$ cat config.mk
export PLATFORM = asap7
export DESIGN_NAME = instr_reg_sched
export DESIGN_NICKNAME = d
export VERILOG_FILES = /design/src/rtl/instr_register_pkg.sv /design/src/rtl/rr_arb2.sv /design/src/rtl/instr_reg_sched.sv
export SDC_FILE = /design/constraint.sdc
export NUM_CORES = 1
export LEC_CHECK = 0
export BUFFER_PORTS_ARGS = -buffer_cell BUFx2_ASAP7_75t_R
export CORE_MARGIN = 2
export CORE_UTILIZATION = 45
export CORNER = BC
export DETAILED_ROUTE_END_ITERATION = 10
export GPL_ROUTABILITY_DRIVEN = 0
export PLACE_DENSITY = 0.9
export SETUP_SLACK_MARGIN = 5.0
export SLEW_MARGIN = 5
export SYNTH_ARGS = -nofsm -noshare
export SYNTH_HDL_FRONTEND = slang
export SYNTH_HIERARCHICAL = 1
export SYNTH_MINIMUM_KEEP_SIZE = 0
export SYNTH_SLANG_ARGS = --single-unit
$ cat constraint.sdc
# times in ps, capacitances in fF
create_clock -name clk -period 717 [get_ports clk]
set_input_delay 71.7 -clock clk [delete_from_list [all_inputs] [get_ports clk]]
set_output_delay 71.7 -clock clk [all_outputs]
set_load 1 [all_outputs]
$ cat src/rtl/instr_register_pkg.sv
// +--------------------------------------------------------------------------+
// | instr_register_pkg: shared instruction types and register geometry.      |
// | Revision: 1.0                                                            |
// +--------------------------------------------------------------------------+
`default_nettype none

package instr_register_pkg;

  localparam int DEFAULT_DEPTH  = 32;
  localparam int DEFAULT_ADDR_W = $clog2(DEFAULT_DEPTH);

  typedef enum logic [3:0] {
    ZERO,
    PASSA,
    PASSB,
    ADD,
    SUB,
    MULT,
    DIV,
    MOD
  } opcode_t;

  typedef logic signed [31:0] operand_t;

  typedef struct packed {
    opcode_t  opc;
    operand_t op_a;
    operand_t op_b;
  } instruction_t;

endpackage

`default_nettype wire

$ cat src/rtl/rr_arb2.sv
// +--------------------------------------------------------------------------+
// | rr_arb2: two-way arbiter, round-robin by default; INSTR_SCHED_FIXED_PRI_EN|
// | selects fixed priority (req[0] wins).  Revision: 1.0                     |
// +--------------------------------------------------------------------------+
`default_nettype none

module rr_arb2 (
  input  logic       clk,
  input  logic       reset_n,
  input  logic       en,
  input  logic [1:0] req,
  output logic [1:0] grant
);

`ifdef INSTR_SCHED_FIXED_PRI_EN
  logic unused_ok;
  assign unused_ok = &{1'b0, clk, reset_n};

  always_comb begin
    grant = 2'b00;
    if (en) begin
      if (req[0]) begin
        grant = 2'b01;
      end else if (req[1]) begin
        grant = 2'b10;
      end
    end
  end
`else
  // last_grant_q = 1 means req[1] won most recently, so req[0] takes the next tie.
  logic last_grant_q;
  logic last_grant_d;

  always_comb begin
    grant = 2'b00;
    if (en) begin
      case (req)
        2'b01:   grant = 2'b01;
        2'b10:   grant = 2'b10;
        2'b11:   grant = last_grant_q ? 2'b01 : 2'b10;
        default: grant = 2'b00;
      endcase
    end
    last_grant_d = last_grant_q;
    if (grant[0]) begin
      last_grant_d = 1'b0;
    end else if (grant[1]) begin
      last_grant_d = 1'b1;
    end
  end

  always_ff @(posedge clk or negedge reset_n) begin
    if (!reset_n) begin
      last_grant_q <= 1'b1;
    end else begin
      last_grant_q <= last_grant_d;
    end
  end
`endif

endmodule

`default_nettype wire

$ cat src/rtl/instr_reg_sched.sv
// +--------------------------------------------------------------------------+
// | instr_reg_sched: arbitrates two producers onto instr_register as a       |
// | circular queue with a valid/ready consumer port. Macro: INSTR_SCHED_FIXED_PRI_EN |
// | Revision: 1.0                                                            |
// +--------------------------------------------------------------------------+
`default_nettype none

module instr_reg_sched
  import instr_register_pkg::*;
#(
  parameter int DEPTH  = DEFAULT_DEPTH,
  parameter int ADDR_W = $clog2(DEPTH)
) (
  input  logic              clk,
  input  logic              reset_n,
  input  logic              req0_valid,
  input  opcode_t           req0_opcode,
  input  operand_t          req0_op_a,
  input  operand_t          req0_op_b,
  output logic              req0_ready,
  input  logic              req1_valid,
  input  opcode_t           req1_opcode,
  input  operand_t          req1_op_a,
  input  operand_t          req1_op_b,
  output logic              req1_ready,
  output logic              load_en,
  output opcode_t           opcode,
  output operand_t          operand_a,
  output operand_t          operand_b,
  output logic [ADDR_W-1:0] write_pointer,
  output logic [ADDR_W-1:0] read_pointer,
  input  instruction_t      instruction_word,
  output logic              out_valid,
  output instruction_t      out_instr,
  input  logic              out_ready,
  output logic [ADDR_W:0]   count,
  output logic              full,
  output logic              empty
);

  localparam logic [ADDR_W+1:0] CAPACITY = (ADDR_W+2)'(DEPTH);
  localparam logic [ADDR_W:0]   CNT_FULL = (ADDR_W+1)'(DEPTH);
  localparam logic [ADDR_W-1:0] PTR_ONE  = ADDR_W'(1);

  logic                load_en_q,       load_en_d;
  instruction_t        wr_data_q,       wr_data_d;
  logic [ADDR_W-1:0]   write_pointer_q, write_pointer_d;
  logic [ADDR_W-1:0]   wr_ptr_q,        wr_ptr_d;
  logic [ADDR_W-1:0]   rd_ptr_q,        rd_ptr_d;
  logic [ADDR_W:0]     count_q,         count_d;

  logic [ADDR_W+1:0]   occupancy;
  logic                space;
  logic [1:0]          grant;
  logic                transfer;
  logic                pop;

  // The in-flight write already owns a slot, so it counts toward capacity.
  assign occupancy = {1'b0, count_q} + {{(ADDR_W+1){1'b0}}, load_en_q};
  assign space     = occupancy < CAPACITY;

  rr_arb2 u_arb (
    .clk     (clk),
    .reset_n (reset_n),
    .en      (space && reset_n),
    .req     ({req1_valid, req0_valid}),
    .grant   (grant)
  );

  assign req0_ready = grant[0];
  assign req1_ready = grant[1];
  assign transfer   = |grant;

  assign empty     = (count_q == '0);
  assign full      = (count_q == CNT_FULL);
  assign out_valid = !empty;
  assign pop       = out_valid && out_ready;

  always_comb begin
    load_en_d       = transfer;
    wr_data_d       = wr_data_q;
    write_pointer_d = write_pointer_q;
    wr_ptr_d        = wr_ptr_q;
    rd_ptr_d        = rd_ptr_q;
    if (grant[0]) begin
      wr_data_d = '{opc: req0_opcode, op_a: req0_op_a, op_b: req0_op_b};
    end else if (grant[1]) begin
      wr_data_d = '{opc: req1_opcode, op_a: req1_op_a, op_b: req1_op_b};
    end
    if (transfer) begin
      write_pointer_d = wr_ptr_q;
      wr_ptr_d        = wr_ptr_q + PTR_ONE;
    end
    if (pop) begin
      rd_ptr_d = rd_ptr_q + PTR_ONE;
    end
    count_d = count_q + {{ADDR_W{1'b0}}, load_en_q} - {{ADDR_W{1'b0}}, pop};
  end

  always_ff @(posedge clk or negedge reset_n) begin
    if (!reset_n) begin
      load_en_q       <= 1'b0;
      wr_data_q       <= '{opc: ZERO, op_a: '0, op_b: '0};
      write_pointer_q <= '0;
      wr_ptr_q        <= '0;
      rd_ptr_q        <= '0;
      count_q         <= '0;
    end else begin
      load_en_q       <= load_en_d;
      wr_data_q       <= wr_data_d;
      write_pointer_q <= write_pointer_d;
      wr_ptr_q        <= wr_ptr_d;
      rd_ptr_q        <= rd_ptr_d;
      count_q         <= count_d;
    end
  end

  assign load_en       = load_en_q;
  assign opcode        = wr_data_q.opc;
  assign operand_a     = wr_data_q.op_a;
  assign operand_b     = wr_data_q.op_b;
  assign write_pointer = write_pointer_q;
  assign read_pointer  = rd_ptr_q;
  assign out_instr     = instruction_word;
  assign count         = count_q;

endmodule

`default_nettype wire

== After elaboration in Yosys (flattened, before gate mapping) ==
Index checks and enable logic that the tools add are counted.
Cells by class
  add/sub/neg operators: 5
  order comparisons: 1
  reductions and logical operators: 6
  equality and inequality tests: 4
  multiplexer cells: 7
Operators by type and width (count)
  2-to-1 mux 68 bit: 2
  adder 5 x 1 -> 5 bit, second input constant: 2
  adder 6 x 1 -> 7 bit: 1
  less-than comparator 7 x 6 -> 1 bit, second input constant: 1
  adder 6 x 1 -> 6 bit: 1
  equality test 6 bit, second input constant: 1
  logical NOT 6 bit: 1
  case mux 2 bit (3 select lines): 1
  subtractor 6 x 1 -> 6 bit: 1
  equality test 2 bit, second input constant: 2
  2-to-1 mux 2 bit: 2
  equality test 2 x 1 -> 1 bit, second input constant: 1
  logical AND 1 bit: 2
  2-to-1 mux 1 bit: 2
  nonzero test 2 bit: 1
  OR reduction 2 bit: 1
  logical NOT 1 bit: 1
Word-level totals
  input port bits: 209
  flip-flop bits (word level): 91

== Logic depth before layout (Yosys ltp) ==
Gate-level depths: netlist of run 1.
  word-level depth: 6
  depth in mapped cells: 11
  depth with buffers taken out: 9

== By module ==
The synthesis of run 1 kept the hierarchy.
Modules (own cells, without submodules)
  instr_reg_sched: cells an instance 617, times used 1, area an instance 78.047 um^2, sequential area each 34.117 um^2
  rr_arb2: cells an instance 9, times used 1, area an instance 1.064 um^2, sequential area each 0.379 um^2

== Worst setup path after synthesis of run 1 ==
No wires, ideal clock.
  path kind: register to register
  start point: register count_q[1] (netlist: count[1])
  end point: register wr_data_q (netlist bit operand_b[10])
  buffers on the path: 4
  setup time: 14.7 ps
  setup slack: 434.1 ps
  cell stages (with the launch flop): 12
  arrival time: 268.2 ps
  path through: DFFASRHQNx1 > BUFx6f > OR4x2 > OR3x1 > AND3x1 > OA211x2 > BUFx2 > BUFx2 > BUFx2 > NOR2x1 > OR3x1 > OA21x2
Between the ends
  word-level cells in the longest chain between the ends: 5
  elaborated cells on any way between the ends: 6
  classes of those cells: add/sub (1); order compare (1); mux (2); reduce/logical (2)
RTL lines
  start, declared: line instr_reg_sched.sv:50  | logic [ADDR_W:0] count_q, count_d;
  start signal, assigned: line instr_reg_sched.sv:114  | count_q <= count_d;
  adder 6 x 1 -> 7 bit: line instr_reg_sched.sv:59  | assign occupancy = {1'b0, count_q} + {{(ADDR_W+1){1'b0}}, load_en_q};
  less-than comparator 7 x 6 -> 1 bit: line instr_reg_sched.sv:60  | assign space = occupancy < CAPACITY;
  logical AND 1 bit: line instr_reg_sched.sv:65  | .en (space && reset_n),
  2-to-1 mux 2 bit: line rr_arb2.sv:36  | if (en) begin
  net req1_ready: line instr_reg_sched.sv:25  | output logic req1_ready,
  nonzero test 2 bit (no line)
  end signal, assigned: line instr_reg_sched.sv:103  | wr_data_q <= '{opc: ZERO, op_a: '0, op_b: '0};
  end signal, assigned: line instr_reg_sched.sv:110  | wr_data_q <= wr_data_d;
  end, declared: line instr_reg_sched.sv:46  | instruction_t wr_data_q, wr_data_d;
The timed path passes the listed nets, and every way through them passes these cells.
A chain may end at the register's enable or synchronous reset.

== Worst setup path after layout of run 1 ==
  start point: register count_q[1] (netlist: count[1])
  end point: output req1_ready
Between the ends
  word-level cells in the longest chain between the ends: 4
RTL lines (line)
  adder 6 x 1 -> 7 bit: instr_reg_sched.sv:59
  less-than comparator 7 x 6 -> 1 bit: instr_reg_sched.sv:60
  logical AND 1 bit: instr_reg_sched.sv:65
  2-to-1 mux 2 bit: rr_arb2.sv:36
  end, declared: instr_reg_sched.sv:25
Every way passes these cells.

==> run_results.csv, run 1 <==
group,metric,value,unit
power_and_ir_drop,p_int,0.755,mW
yosys,ys_ff_latch,91,
worst_setup_path,critPathSlowestCell,"OA211x2",
placed_design,placement.cell_area,95.4,um^2
drt,drc,0,
worst_setup_path,reg2reg_from,"count[1]",
drt,first_pass_iters,4,
power_and_ir_drop,clkPwrFrac,0.110,
drt,vias,6184,
placed_design,pre_cts_ws,291,ps
drt,drt_iter0_drc,140,
cts,tritoncts,"built",
yosys,ys_seq_area_frac,0.436,
grt,grt_pass1_wl,3180,um
drt,routedWlPerCell,2.17,um
hold_path,holdCritPathClass,"in -> async",
cts,clockBufferDepth,2,
power_and_ir_drop,switching_share,0.338,
sta,fin_crit,489,ps
power_and_ir_drop,pwr-share-seq,0.384,
yosys,synthCells,626,
worst_setup_path,reg2regPathDepth,8,
floorplan,pin_count,367,
final_layout,utilization,0.570,
worst_setup_path,crit_fanout,82,
cts,numCtsBuffers,9,
floorplan,die_w,17.3,um
sta,max_slew_margin,0.425,
cts,clock-root-buffer,"BUFx4",
sta,hold_viol,0,
cts,clk_pin_slew,20,ps
power_and_ir_drop,comb_power_share,0.506,
floorplan,start_util,0.463,
sta,whs,28.6,ps
grt,grt_pass1_vias,5726,
final_layout,layout-drive-gt1-share,0.484,
sta,rsz0062_at_grt,"false",
cts,clock_latency,48,ps
yosys,synth_top_cell_by_area,"DFFASRHQNx1",
cts,cts_resized,0,
yosys,synth.cell_area,79.1,um^2
grt,overflow,0,
placed_design,dp_hpwl,1650,um
sta,tightest_slew,184,ps
yosys,yosys_warnings,33,
grt,grt_use_total,0.0835,
yosys,syn_area_per_cell,0.126,um^2
worst_setup_path,crit_path_max_incr_delay,81,ps
drt,vias_per_cell,6.45,
power_and_ir_drop,ir_worst_vdd,2130,uV
run_status,status,"finished clean",
placed_design,placedCellCount,943,
final_layout,fillers,865,
drt,antenna_left,0,
sta,setup_viol_count_final,0,
cts,ctsHoldBuffers,0,
yosys,ys_top_cells_by_area,"DFFASRHQNx1 (44%), BUFx2 (9.1%), OA21x2 (8.8%), AND2x2 (8.2%), OR3x1 (7.6%)",
power_and_ir_drop,finalPower,1.14,mW
yosys,synthFlopType,"DFFASRHQNx1",
sta,fmax,2040,MHz
cts,clkSinkCount,91,
yosys,yosys-top-cells-count,"BUFx2 (99), INVx1 (93), DFFASRHQNx1 (91)",
floorplan,coreArea,171,um^2
yosys,async_flop_share,1.00,
yosys,ys_types,31,
placed_design,portBuffers,230,
final_layout,area_delta_synth_final,23.0,%
sta,fin_tns_setup,0,ps
drt,totalWireLength,2080,um
yosys,synth.top_cell.area_share,0.436,
grt,grt_max_degree,83,
final_layout,nNetsFinal,1068,
floorplan,die_y,17.3,um
flow_run,drv_cap,0,
floorplan,die_area,298,um^2
sta,fin_crit_sh,0.682,
worst_setup_path,path_class,"reg -> out",
yosys,synth_most_common_cell,"BUFx2",
power_and_ir_drop,cellLeakagePower,52.2,nW
worst_setup_path,worstPathArrival,417,ps
floorplan,rows,48,
cts,cts_setup_buffers,0,
power_and_ir_drop,powerDensity,11700,nW/um^2
sta,drv_slew,0,
worst_setup_path,worstReg2RegEnd,"operand_a[6]",
sta,setup_slack,228,ps
final_layout,diodes,0,
worst_setup_path,start_kind,"flip-flop",
worst_setup_path,crit_chain,"OR4x2 > OR3x1 > AND3x1 > OA211x2 > BUFx6f > BUFx2",
cts,cts-htree-levels,3,
power_and_ir_drop,p_switching,0.385,mW
worst_setup_path,r2r_slack,279,ps
worst_setup_path,crit_path_end_kind,"primary output",
worst_setup_path,worstPathRequired,645,ps
sta,finClkSkew,3.51,ps
final_layout,final_cells,959,
final_layout,final_cell_area,97.3,um^2
## cell usage in the layout, fill, tap and decap left out
master,count
BUFx2,231
INVx1,93
DFFASRHQNx1,91
TIEHIx1,91
AND2x2,74
OR3x1,69
OA21x2,68
NOR2x1,67
XNOR2x2,10
BUFx4,9
AOI21x1,6
NAND2x1,5
AND3x1,4
AO21x1,4
OAI21x1,4
OA211x2,4
OR5x1,3
XOR2x2,3
BUFx8,3
AND4x2,2
NAND3x1,2
OR4x2,2
OR4x1,2
BUFx3,2
BUFx6f,2
AOI211x1,1
AO21x2,1
XNOR2x1,1
AND4x1,1
OR3x4,1
OA31x2,1
FAx1,1
BUFx12,1
INVx5,1
INVx3,1
AND3x2,1
OR2x2,1
## kinds of logic after synthesis
family / after synthesis / share of synthesized area
AO/OA/AOI/OAI: 89 / 0.119
adder cells (fa/ha/maj): 1 / 0.00258
AND/OR/NAND/NOR: 234 / 0.264
XOR/XNOR: 14 / 0.0286
buffers and inverters: 195 / 0.148
flip-flops: 91 / 0.436
other: 2 / 0.00111
## worst max path at each step
stage,start,to,slack (ps),cells after the start
after global placement,reset_n,opcode[2],292,7
after detailed placement,reset_n,opcode[2],291,7
after CTS,count[1],req1_ready,257,6
final,count[1],req1_ready,228,6
after global routing,count[1],req1_ready,220,6
after floorplan,count[1],operand_b[10],434,11
## per-layer routing
layer / wire length, um / global-route usage / vias to the layer above
M3: 792 / 0.133 / 550
M2: 668 / 0.178 / 3087
M4: 355 / 0.0451 / 225
M6: 26 / 0.0110 / 6
M5: 237 / 0.0562 / 68
M1: - / - / 2248
M7: 0 / 0 / -
## power groups by stage
stage	clock [mW]	combinational [mW]	sequential [mW]
global placement	0	0.574	0.441
finish	0.125	0.577	0.437
global route	0.133	0.610	0.444
floorplan	0	0.447	0.424
detailed placement	0	0.580	0.443
CTS	0.128	0.583	0.438
## worst max-delay path, delay by kind of cell, from the launching register on
kind / cells / cell delay [ps]
buffers and inverters: 2 / 89
AND/OR/NAND/NOR: 3 / 82
AO/OA/AOI/OAI: 1 / 81
flip-flops: 1 / 68
## flip-flops by register name (all words and copies together), names as in the netlist
register and cells:
count 6, operand_b 32, opcode 4, read_pointer 5, operand_a 32, load_en 1, wr_ptr_q 5, u_arb/last_grant_q 1
write_pointer 5
## cell type report
cell class / instances / area, um^2 / share of cell area
Sequential cell: 91 / 34.5 / 0.355
Multi-Input combinational cell: 338 / 32.8 / 0.337
Timing Repair Buffer: 234 / 17.2 / 0.177
Inverter: 93 / 4.07 / 0.0418
Tie cell: 91 / 3.98 / 0.0409
Tap cell: 96 / 2.80 / 0.0288
Clock buffer: 14 / 1.75 / 0.0180
Clock inverter: 2 / 0.175 / 0.00180
Power figures use the tool's default switching activity.
==> run 2: changes to the inputs <==
==> constraint.sdc (replaced) <==
# times in ps, capacitances in fF
create_clock -name clk -period 480 [get_ports clk]
set_input_delay 48 -clock clk [delete_from_list [all_inputs] [get_ports clk]]
set_output_delay 48 -clock clk [all_outputs]
set_load 1 [all_outputs]
==> run 2 against run 1 <==
Non-clock buffer count increased by 3. Worst hold slack worse by 19 ps. Largest cell class unchanged. First-iteration DRC count up 44%. Critical endpoint unchanged.
==> run_results.csv, run 2 (synthesis results as in run 1) <==
group,metric,value,unit
power_and_ir_drop,finalPower,1.67,mW
final_layout,final_common_cell,"BUFx2",
floorplan,die_area,298,um^2
worst_setup_path,reg2reg_from,"count[1]",
sta,finClkSkew,3.39,ps
sta,tightest_slew,158,ps
worst_setup_path,worstSetupEndpoint,"req1_ready",
sta,hold_viol,0,
sta,drv_slew,0,
hold_path,holdCritPathClass,"in -> reg",
grt,grt_max_degree,72,
drt,routedWlPerCell,2.15,um
placed_design,dp_hpwl,1630,um
drt,antenna_left,0,
cts,clkSinkCount,91,
grt,grt_pass1_vias,5666,
grt,grt_pass1_wl,3080,um
sta,max_slew_margin,0.505,
worst_setup_path,crit_cells,6,
cts,cts_setup_buffers,0,
worst_setup_path,worstPathRequired,432,ps
grt,overflow,0,
sta,fmax,2550,MHz
sta,setup_viol_count_final,0,
drt,vias,6193,
power_and_ir_drop,powerDensity,17200,nW/um^2
drt,vias_per_cell,6.44,
run_status,status,"finished clean",
final_layout,nNetsFinal,1071,
cts,cts_resized,0,
floorplan,die_y,17.3,um
placed_design,portBuffers,230,
final_layout,diodes,0,
final_layout,layout-drive-gt1-share,0.486,
worst_setup_path,startpoint,"count[1]",
worst_setup_path,start_kind,"flip-flop",
cts,cts-htree-levels,3,
drt,totalWireLength,2070,um
final_layout,area_delta_synth_final,22.7,%
drt,drt_iter0_drc,201,
sta,fin_crit_sh,0.817,
cts,tritoncts,"built",
worst_setup_path,critPathSlowestCell,"DFFASRHQNx1",
worst_setup_path,crit_fanout,41,
drt,drc,0,
worst_setup_path,path_class,"reg -> out",
final_layout,final_cell_area,97.0,um^2
sta,rsz0062_at_grt,"false",
final_layout,utilization,0.568,
worst_setup_path,cp_num_buf_inv,2,
cts,clockBufferDepth,2,
floorplan,coreArea,171,um^2
cts,numCtsBuffers,9,
final_layout,final_cell_mix,"BUFx2 (233), INVx1 (93), DFFASRHQNx1 (91), TIEHIx1 (91), AND2x2 (74)",
cts,clock-root-buffer,"BUFx4",
worst_setup_path,cp_top_family,"simple AND/OR/NAND/NOR gates",
drt,first_pass_iters,4,
worst_setup_path,crit_path_end_kind,"primary output",
flow_run,drv_cap,0,
floorplan,start_util,0.463,
sta,fin_tns_setup,0,ps
sta,fin_crit,392,ps
cts,clk_pin_slew,21,ps
power_and_ir_drop,ir_worst_vdd,3260,uV
hold_path,hold_start,"req0_opcode[0]",
grt,grt_use_total,0.0811,
floorplan,rows,48,
worst_setup_path,r2r_slack,114,ps
power_and_ir_drop,cellLeakagePower,51.9,nW
worst_setup_path,crit_chain,"OR4x2 > OR3x1 > AND3x1 > OA211x2 > BUFx3 > BUFx2",
cts,ctsHoldBuffers,0,
worst_setup_path,worstReg2RegEnd,"operand_b[0]",
cts,clock_latency,48,ps
worst_setup_path,reg2regPathDepth,8,
worst_setup_path,worstPathArrival,344,ps
placed_design,placement.cell_area,95.6,um^2
worst_setup_path,crit_path_max_incr_delay,68,ps
floorplan,pin_count,367,
floorplan,die_w,17.3,um
==> run 2: cell count changes in the layout (fill, tap and decap cells not counted) <==
| cell | previous run | this run |
|---|---|---|
| BUFx3 | 2 | 6 |
| BUFx2 | 231 | 233 |
| INVx4 | 0 | 2 |
| INVx3 | 1 | 2 |
| INVx5 | 1 | 0 |
| BUFx12 | 1 | 0 |
| BUFx6f | 2 | 1 |
| BUFx8 | 3 | 0 |
==> run 2: worst min path at each step <==
stage,endpoint,cells past startpoint
floorplan,u_arb/last_grant_q,0
global placement,write_pointer[4],1
detailed placement,write_pointer[4],1
CTS,opcode[0],2
global route,opcode[0],2
finish,opcode[0],2
==> run 2: per-stage QoR <==
stage,instances,hold WS [ps],worst slack [ps]
after global placement,946,41.9,144
after global routing,962,5.86,73.8
final,962,9.34,87.8
after CTS,962,7.13,85.3
after detailed placement,946,42.6,141
after floorplan,715,22.2,197
==> run 2: area by class of cell <==
| cell class | count | area (um^2) |
|---|---|---|
| Sequential cell | 91 | 34.5 |
| Clock inverter | 4 | 0.321 |
| Fill cell | 863 | 73.7 |
| Clock buffer | 12 | 1.14 |
| Multi-Input combinational cell | 338 | 32.8 |
| Tap cell | 96 | 2.80 |
| Inverter | 93 | 4.07 |
| Timing Repair Buffer | 237 | 17.4 |
| Tie cell | 91 | 3.98 |
==> run 2: power by group <==
group,internal [mW],total [mW],switching (mW)
clock,0.0577,0.155,0.0977
sequential,0.516,0.652,0.136
combinational,0.517,0.861,0.344
total,1.09,1.67,0.577
==> run 2: metal layers <==
| layer | part of all wire | global-route usage | up-vias | wire length [um] |
|---|---|---|---|---|
| M7 | 0 | 0 | - | 0 |
| M6 | 0.013 | 0.0110 | 4 | 26 |
| M5 | 0.11 | 0.0506 | 68 | 221 |
| M4 | 0.16 | 0.0420 | 221 | 331 |
| M3 | 0.39 | 0.134 | 526 | 803 |
| M2 | 0.33 | 0.172 | 3120 | 686 |
| M1 | - | - | 2254 | - |
==> run 3: changes to the inputs <==
--- a/config.mk
+++ b/config.mk
@@ -7,11 +7,11 @@
 export LEC_CHECK = 0
 export BUFFER_PORTS_ARGS = -buffer_cell BUFx2_ASAP7_75t_R
 export CORE_MARGIN = 2
-export CORE_UTILIZATION = 45
+export CORE_UTILIZATION = 42
 export CORNER = BC
 export DETAILED_ROUTE_END_ITERATION = 10
 export GPL_ROUTABILITY_DRIVEN = 0
-export PLACE_DENSITY = 0.9
+export PLACE_DENSITY = 0.89
 export SETUP_SLACK_MARGIN = 5.0
 export SLEW_MARGIN = 5
 export SYNTH_ARGS = -nofsm -noshare
==> constraint.sdc (replaced) <==
# times in ps, capacitances in fF
create_clock -name clk -period 325 [get_ports clk]
set_input_delay 32.5 -clock clk [delete_from_list [all_inputs] [get_ports clk]]
set_output_delay 32.5 -clock clk [all_outputs]
set_load 1 [all_outputs]
==> run 3 against run 2 <==
Setup slack worse by 72 ps. Global-route usage up 0.19 points. Largest cell class unchanged. Non-clock buffer count up 76. Register-to-register slack worse by 88 ps. Sequential share of layout area down 2.1 points. Cell area up 6.4%. Via count up 4.6%. Combinational power up 56%. Clock-buffer cell count up 2. Worst hold slack worse by 8.4 ps.
==> run_results.csv, run 3 (synthesis results as in run 1) <==
group,metric,value,unit
run_status,status,"finished clean",
placed_design,dp_hpwl,1660,um
drt,drt_iter0_drc,120,
sta,max_slew_margin,0.421,
worst_setup_path,reg2reg_from,"count[1]",
worst_setup_path,cp_num_buf_inv,2,
final_layout,fillers,920,
sta,rsz0062_at_grt,"false",
cts,clock_latency,48,ps
final_layout,final_cells,1041,
final_layout,layout-drive-gt1-share,0.527,
sta,fin_tns_setup,0,ps
cts,cts-htree-levels,3,
final_layout,final_cell_area,103,um^2
grt,grt_use_total,0.0829,
hold_path,holdCritPathClass,"in -> async",
grt,grt-busiest-layer,"M2",
floorplan,pin_count,367,
cts,numCtsBuffers,9,
sta,tightest_slew,185,ps
final_layout,area_delta_synth_final,30.5,%
final_layout,nNetsFinal,1147,
worst_setup_path,crit_path_max_incr_delay,51,ps
worst_setup_path,startpoint,"count[1]",
worst_setup_path,critPathSlowestCell,"OA211x2",
drt,routedWlPerCell,2.12,um
cts,clockBufferDepth,2,
worst_setup_path,path_class,"reg -> out",
sta,hold_viol,0,
drt,vias_per_cell,6.22,
grt,m3_usage,0.150,
cts,clk_pin_slew,19,ps
power_and_ir_drop,cellLeakagePower,56.0,nW
sta,setup_slack,15.6,ps
sta,fin_crit_sh,0.952,
cts,clock-root-buffer,"BUFx4",
cts,clkSinkCount,91,
floorplan,start_util,0.429,
worst_setup_path,crit_chain,"OR4x2 > OR3x1 > AND3x1 > OA211x2 > BUFx3 > BUFx2",
floorplan,rows,50,
sta,finClkSkew,3.29,ps
placed_design,placement.cell_area,96.6,um^2
grt,grt_pass1_vias,6277,
sta,fmax,3230,MHz
worst_setup_path,worstPathArrival,277,ps
flow_run,drv_cap,0,
final_layout,diodes,0,
cts,cts_setup_buffers,0,
sta,fin_crit,309,ps
final_layout,final_cell_mix,"BUFx2 (301), INVx1 (93), DFFASRHQNx1 (91), TIEHIx1 (91), AND2x2 (74)",
cts,tritoncts,"built",
power_and_ir_drop,ir_worst_vdd,5440,uV
worst_setup_path,crit_fanout,18,
drt,drc,0,
grt,grt.m4_usage,0.0451,
floorplan,die_area,314,um^2
sta,setup_viol_count_final,0,
grt,grt_pass1_wl,3360,um
worst_setup_path,cp_top_family,"simple AND/OR/NAND/NOR gates",
drt,first_pass_iters,4,
floorplan,coreArea,184,um^2
final_layout,final_common_cell,"BUFx2",
worst_setup_path,crit_path_end_kind,"primary output",
drt,vias,6479,
placed_design,placedCellCount,958,
power_and_ir_drop,powerDensity,24600,nW/um^2
placed_design,portBuffers,230,
floorplan,die_y,17.7,um
worst_setup_path,worstPathRequired,293,ps
floorplan,die_w,17.7,um
sta,drv_slew,0,
grt,overflow,0,
worst_setup_path,start_kind,"flip-flop",
drt,antenna_left,0,
drt,totalWireLength,2210,um
grt,m2_usage,0.159,
grt,grt_max_degree,92,
placed_design,pre_cts_ws,43.0,ps
[run 3: cell types whose count changed in the layout (fill, tap and decap cells not counted)]
cell,previous run,this run
INVx4,2,0
BUFx3,6,11
BUFx12,0,2
BUFx6f,1,4
BUFx2,233,301
INVx3,2,1
[run 3: timing repair]
action | CTS | global route
hold endpoints to repair | 68 | 0
resized for setup | 0 | 0
hold buffers | 68 | 0
[run 3: path summary, 6_finish.rpt]
kind | slack, ps | depth (start not counted) | to
worst max-delay path | 16 | 6 | req1_ready
worst min-delay path | 1 | 2 | read_pointer[4]
worst max register to register | 27 | 8 | operand_a[20]
worst min register to register | 42 | 1 | write_pointer[4]
max in group asynchronous | 260 | 2 | operand_a[20]
min in group clk | 6 | 3 | opcode[0]
[run 3: final cells by class]
cell class,count,area [um^2],share of cell area
Inverter,93,4.07,0.0394
Sequential cell,91,34.5,0.334
Multi-Input combinational cell,338,32.8,0.318
Clock buffer,14,1.60,0.0155
Clock inverter,1,0.0729,0.000706
Tap cell,100,2.92,0.0283
Timing Repair Buffer,313,23.3,0.225
Tie cell,91,3.98,0.0386
[run 3: per-layer routing]
metal,vias up,wire [um]
M7,-,0
M3,523,944
M6,0,43
M5,60,206
M4,238,328
M1,2406,-
M2,3252,689
[run 3: metrics by stage]
stage / utilization / power, mW / hold slack (ps)
final: 0.560 / 2.54 / 0.963
after floorplan: - / 1.92 / 6.71
after CTS: 0.560 / 2.55 / 4.27
after global placement: 0.524 / 2.26 / 42.1
after global routing: 0.560 / 2.63 / 2.81
after detailed placement: 0.524 / 2.28 / 42.2
[run 3: report_power, final]
part	switching [mW]	internal [mW]	total, mW
combinational	0.548	0.792	1.34
clock	0.136	0.121	0.257
sequential	0.182	0.762	0.944
